--- src/rtl/ex_div_unit.sv ---
// Iterative radix-2 restoring divider for RV32M DIV/DIVU/REM/REMU in the EX stage.
// Stalls the pipeline for 33 cycles on the normal path and 1 cycle on divide-by-zero/overflow.
module ex_div_unit #(
    parameter int XLEN  = 32,
    parameter int CNT_W = 6
) (
    input  logic            clk,
    input  logic            rstn,
    input  logic            valid_i,
    input  logic [4:0]      opcode,
    input  logic [2:0]      func3,
    input  logic [3:0]      func7,
    input  logic [XLEN-1:0] operand1,
    input  logic [XLEN-1:0] operand2,
    input  logic            stall_i,
    input  logic            flush_i,
    output logic            stall_o,
    output logic            done_o,
    output logic [XLEN-1:0] div_out
);

    typedef enum logic [1:0] {
        IDLE = 2'd0,
        CALC = 2'd1,
        DONE = 2'd2
    } state_t;

    state_t            state_r, state_nxt_s;
    logic [CNT_W-1:0]  cnt_r;
    logic [XLEN-1:0]   rem_r, quo_r, dvs_r, result_r;
    logic              neg_q_r, neg_r_r, is_rem_r;

    logic              is_div_s, start_s, signed_op_s, div_zero_s, ovf_s, last_step_s, ge_s;
    logic [XLEN:0]     shift_s, diff_s;
    logic [XLEN-1:0]   rem_nxt_s, quo_nxt_s;
    logic              unused_s;

    function automatic logic [XLEN-1:0] negate(input logic [XLEN-1:0] v);
        return ~v + {{(XLEN-1){1'b0}}, 1'b1};
    endfunction

    function automatic logic [XLEN-1:0] abs_val(input logic [XLEN-1:0] v, input logic en);
        return (en && v[XLEN-1]) ? negate(v) : v;
    endfunction

    assign is_div_s    = valid_i & (opcode == 5'b01100) & func7[0] & func3[2];
    assign start_s     = is_div_s & ~flush_i;
    assign signed_op_s = ~func3[0];
    assign div_zero_s  = (operand2 == {XLEN{1'b0}});
    assign ovf_s       = signed_op_s & (operand1 == {1'b1, {(XLEN-1){1'b0}}})
                         & (operand2 == {XLEN{1'b1}});
    assign last_step_s = (cnt_r == CNT_W'(XLEN-1));

    // One restoring step: shift in the next dividend bit and try to subtract the divisor.
    assign shift_s   = {rem_r, quo_r[XLEN-1]};
    assign ge_s      = (shift_s >= {1'b0, dvs_r});
    assign diff_s    = shift_s - {1'b0, dvs_r};
    assign rem_nxt_s = ge_s ? diff_s[XLEN-1:0] : shift_s[XLEN-1:0];
    assign quo_nxt_s = {quo_r[XLEN-2:0], ge_s};
    assign unused_s  = &{1'b0, func7[3:1], diff_s[XLEN]};

    // State register.
    always_ff @(posedge clk or negedge rstn) begin
        if (!rstn) begin
            state_r <= IDLE;
        end else begin
            state_r <= state_nxt_s;
        end
    end

    // Next-state logic and stall request; flush always returns to IDLE.
    always_comb begin
        state_nxt_s = state_r;
        stall_o     = 1'b0;
        case (state_r)
            IDLE: begin
                stall_o = start_s;
                if (start_s) begin
                    state_nxt_s = (div_zero_s || ovf_s) ? DONE : CALC;
                end else begin
                    state_nxt_s = IDLE;
                end
            end
            CALC: begin
                stall_o = 1'b1;
                if (flush_i) begin
                    state_nxt_s = IDLE;
                end else if (last_step_s) begin
                    state_nxt_s = DONE;
                end else begin
                    state_nxt_s = CALC;
                end
            end
            DONE: begin
                if (flush_i || !stall_i) begin
                    state_nxt_s = IDLE;
                end else begin
                    state_nxt_s = DONE;
                end
            end
            default: begin
                state_nxt_s = IDLE;
            end
        endcase
    end

    // Operand latch, iteration datapath and result register with sign fix-up.
    always_ff @(posedge clk or negedge rstn) begin
        if (!rstn) begin
            cnt_r    <= {CNT_W{1'b0}};
            rem_r    <= {XLEN{1'b0}};
            quo_r    <= {XLEN{1'b0}};
            dvs_r    <= {XLEN{1'b0}};
            result_r <= {XLEN{1'b0}};
            neg_q_r  <= 1'b0;
            neg_r_r  <= 1'b0;
            is_rem_r <= 1'b0;
        end else if (state_r == IDLE && start_s) begin
            if (div_zero_s) begin
                result_r <= func3[1] ? operand1 : {XLEN{1'b1}};
            end else if (ovf_s) begin
                result_r <= func3[1] ? {XLEN{1'b0}} : {1'b1, {(XLEN-1){1'b0}}};
            end else begin
                quo_r    <= abs_val(operand1, signed_op_s);
                dvs_r    <= abs_val(operand2, signed_op_s);
                rem_r    <= {XLEN{1'b0}};
                cnt_r    <= {CNT_W{1'b0}};
                neg_q_r  <= signed_op_s & (operand1[XLEN-1] ^ operand2[XLEN-1]);
                neg_r_r  <= signed_op_s & operand1[XLEN-1];
                is_rem_r <= func3[1];
            end
        end else if (state_r == CALC && !flush_i) begin
            rem_r <= rem_nxt_s;
            quo_r <= quo_nxt_s;
            cnt_r <= cnt_r + {{(CNT_W-1){1'b0}}, 1'b1};
            if (last_step_s) begin
                if (is_rem_r) begin
                    result_r <= neg_r_r ? negate(rem_nxt_s) : rem_nxt_s;
                end else begin
                    result_r <= neg_q_r ? negate(quo_nxt_s) : quo_nxt_s;
                end
            end
        end
    end

    assign done_o  = (state_r == DONE);
    assign div_out = result_r;

endmodule

--- config.mk ---
export PLATFORM = asap7
export DESIGN_NAME = ex_div_unit
export DESIGN_NICKNAME = d
export VERILOG_FILES = /design/src/rtl/ex_div_unit.sv
export SDC_FILE = /design/constraint.sdc
export NUM_CORES = 1
export LEC_CHECK = 0
export ABC_AREA = 0
export BUFFER_PORTS_ARGS = -buffer_cell BUFx3_ASAP7_75t_R
export CORE_UTILIZATION = 45
export CORNER = TC
export DETAILED_ROUTE_END_ITERATION = 16
export GPL_ROUTABILITY_DRIVEN = 1
export PLACE_DENSITY_LB_ADDON = 0.25
export SYNTH_ARGS = -nofsm -noshare
export SYNTH_HDL_FRONTEND = slang
export SYNTH_SLANG_ARGS = --single-unit
--- constraint.sdc ---
# times in ps, capacitances in fF
create_clock -name clk -period 1510 [get_ports clk]
set_clock_uncertainty 5 [all_clocks]
set_input_delay 151 -clock clk [delete_from_list [all_inputs] [get_ports clk]]
set_output_delay 151 -clock clk [all_outputs]
set_load 2 [all_outputs]
==> metrics <==
worst endpoint required time=1561 ps; Mapped Area=213 µm²; Resized cells post-CTS=0; fraction of layout cells with a size suffix above 1=36.6%; # setup viols final=0; YS warnings=1; unrepaired setup endpoints after global routing=no; clock root buffer=BUFx8; FFs w/ async S/R, synth=100%; clock sinks=139; Die Height=23.7 µm; Critical Path AT=889 ps; Row Count=80; Setup Crit Path Kind=primary input to flop; Worst slew margin=7.62%; Mean Syn Cell Area=0.126 µm²; status=finished clean; CTS tree=done; maximum VDD drop=0.00106 V; Max Cap Viol=0; final slew viol count=0; DR pass1 iterations=4; largest net degree at the start of global routing=87; Crit-path slowest cell=OR5x1; Synth Flop Type=DFFASRHQNx1; Power Density=1970 nW/µm²; full die area=563 µm²; Die Wd=23.7 µm; final hold vios=0; grt total ovfl=0; DRC Markers=0; Hold Buf Count CTS=0; vias in the first global route=15000; Post-DRT Antenna Nets=0; hold slack=52.9 ps; critical path's largest stage delay=69 ps; Crit Path Max Fanout=73; routability cong.=0.605; fmax=1190 MHz; DR iter-0 viols=396; Yosys reg bits=139; Tcrit/Tclk final=55.5%; CTS buffer count=17; Vias/cell=8.51; clock period minus worst slack=839 ps; H-tree depth=4; I/O pins=115; CP cell instances=BUFx3, OR5x1, OR4x1, OR5x1, OR4x1, OR3x1, OR5x1, OR4x1, OR2x2, AND3x1, BUFx6f, NOR2x1, BUFx3, AO21x1, OA21x2; Layout Nets=1953; Layout area overhead=10.3%; Hold WC Path Type=flop to flop; Startpoint Class=primary input; Setup TNS=0 ps; Yosys cell types=40; core area=468 µm²; CTS clk-pin slew, worst paths=13 ps; Least-Margin Pin Slew=296 ps; first-pass GRT wire length=8550 µm; IO buf count=111; sequential share of the synthesized area=24.8%; Vias=17400; dpl hpwl=4440 µm; Gate Count Post-Synth=1687; Post-Route WL=5750 µm; Post-CTS Setup Bufs=0; Max clock buf depth=2; wire length per cell=2.81 µm; Clock Latency Late Sink=82 ps; Pwr Total=0.461 mW; Tot GR Track Use=12.1%; Leak=205 nW; ANT cells=0; Initial Util=45.4%; nature of the critical path endpoint=flop
## layout make-up
class | count | area [µm²]
Sequential cell | 139 | 52.7
Clock buffer | 25 | 6.82
Tap cell | 160 | 4.67
Inverter | 143 | 6.25
Multi-Input combinational cell | 1307 | 146
Tie cell | 139 | 6.08
Fill cell | 2481 | 233
Timing Repair Buffer | 124 | 10.9
Clock inverter | 7 | 0.583
## worst paths after layout
check,startpoint,endpoint,slack [ps],cells past startpoint
worst max-delay path,operand1[4],cnt_r[1],671,15
max in group asynchronous,rstn,rem_r[16],1221,2
worst min-delay path,div_out[16],div_out[16],53,1
min in group asynchronous,rstn,quo_r[21],86,1
worst max register to register,dvs_r[0],div_out[21],745,14
worst min register to register,div_out[16],div_out[16],53,1
## critical path, delay by kind of cell
family	cells	cell delay, ps
AO/OA/AOI/OAI	2	50
buffers and inverters	3	117
AND/OR/NAND/NOR	10	547
## synth_stat cells (all sizes together), types with 23 or more instances
library cell,n,share of area (%)
AND3,103,4.2
XNOR2,132,10
OR3,78,3.2
OR4,23,1.1
INV,143,2.9
DFFASRHQN,139,25
OAI21,77,4.2
NOR2,30,1.2
AND4,48,2.3
BUF,97,3.4
NAND2,90,3.7
AO21,160,6.6
AND2,79,3.3
AOI21,47,2.6
OA21,131,6.3
OA211,78,4.3
OR2,44,1.9
## metrics by stage
step	utilization, %	setup WS, ps	instance area [µm²]	cells
floorplan	-	757	219	1825
global placement	48.5	606	227	2012
detailed placement	48.5	600	227	2012
CTS	50.1	678	234	2044
global route	50.1	658	234	2044
finish	50.1	671	234	2044
## placed cells by master (no fill, tap or decap), drive strengths merged, types with 77 or more instances in the layout
master     synthesis  routed
NAND2             90      90
BUF               97     149
DFFASRHQN        139     139
XNOR2            132     132
AO21             160     160
OAI21             77      77
INV              143     150
TIEHI              1     139
OA211             78      78
OR3               78      78
AND2              79      79
OA21             131     131
AND3             103     103
## report_power, final
part           total [mW]  leakage (nW)  internal, mW  switching [mW]
clock               0.150          11.3        0.0965          0.0534
combinational       0.214           171         0.104           0.110
sequential         0.0972          22.4        0.0845          0.0127
total               0.461           205         0.285           0.176
## sequential cells by signal, indices dropped and copies added, names as in the netlist
register / count
neg_q_r: 1
div_out: 32
cnt_r: 6
quo_r: 32
state_r: 2
neg_r_r: 1
is_rem_r: 1
dvs_r: 32
rem_r: 32
## routing by layer
metal | share of wire [%] | up-vias | track usage [%] | routed length [µm]
M6 | 0 | 0 | 0 | 0
M3 | 52 | 1151 | 26.4 | 2990
M7 | 0 | - | 0 | 0
M5 | 1.4 | 0 | 1.84 | 80
M4 | 10 | 72 | 2.55 | 578
M2 | 37 | 9855 | 27.6 | 2100
M1 | - | 6324 | - | -
## kinds of logic (layout without fill, tap and decap cells)
kind of cell	after synthesis	in the layout	synth area share [%]
AO/OA/AOI/OAI	599	599	32.7
XOR/XNOR	148	148	11.2
adder cells (fa/ha/maj)	12	12	0.775
buffers and inverters	240	299	6.32
flip-flops	139	139	24.8
other	1	139	0.0206
AND/OR/NAND/NOR	548	548	24.2
Note: power is estimated with default switching activity, not from simulation.
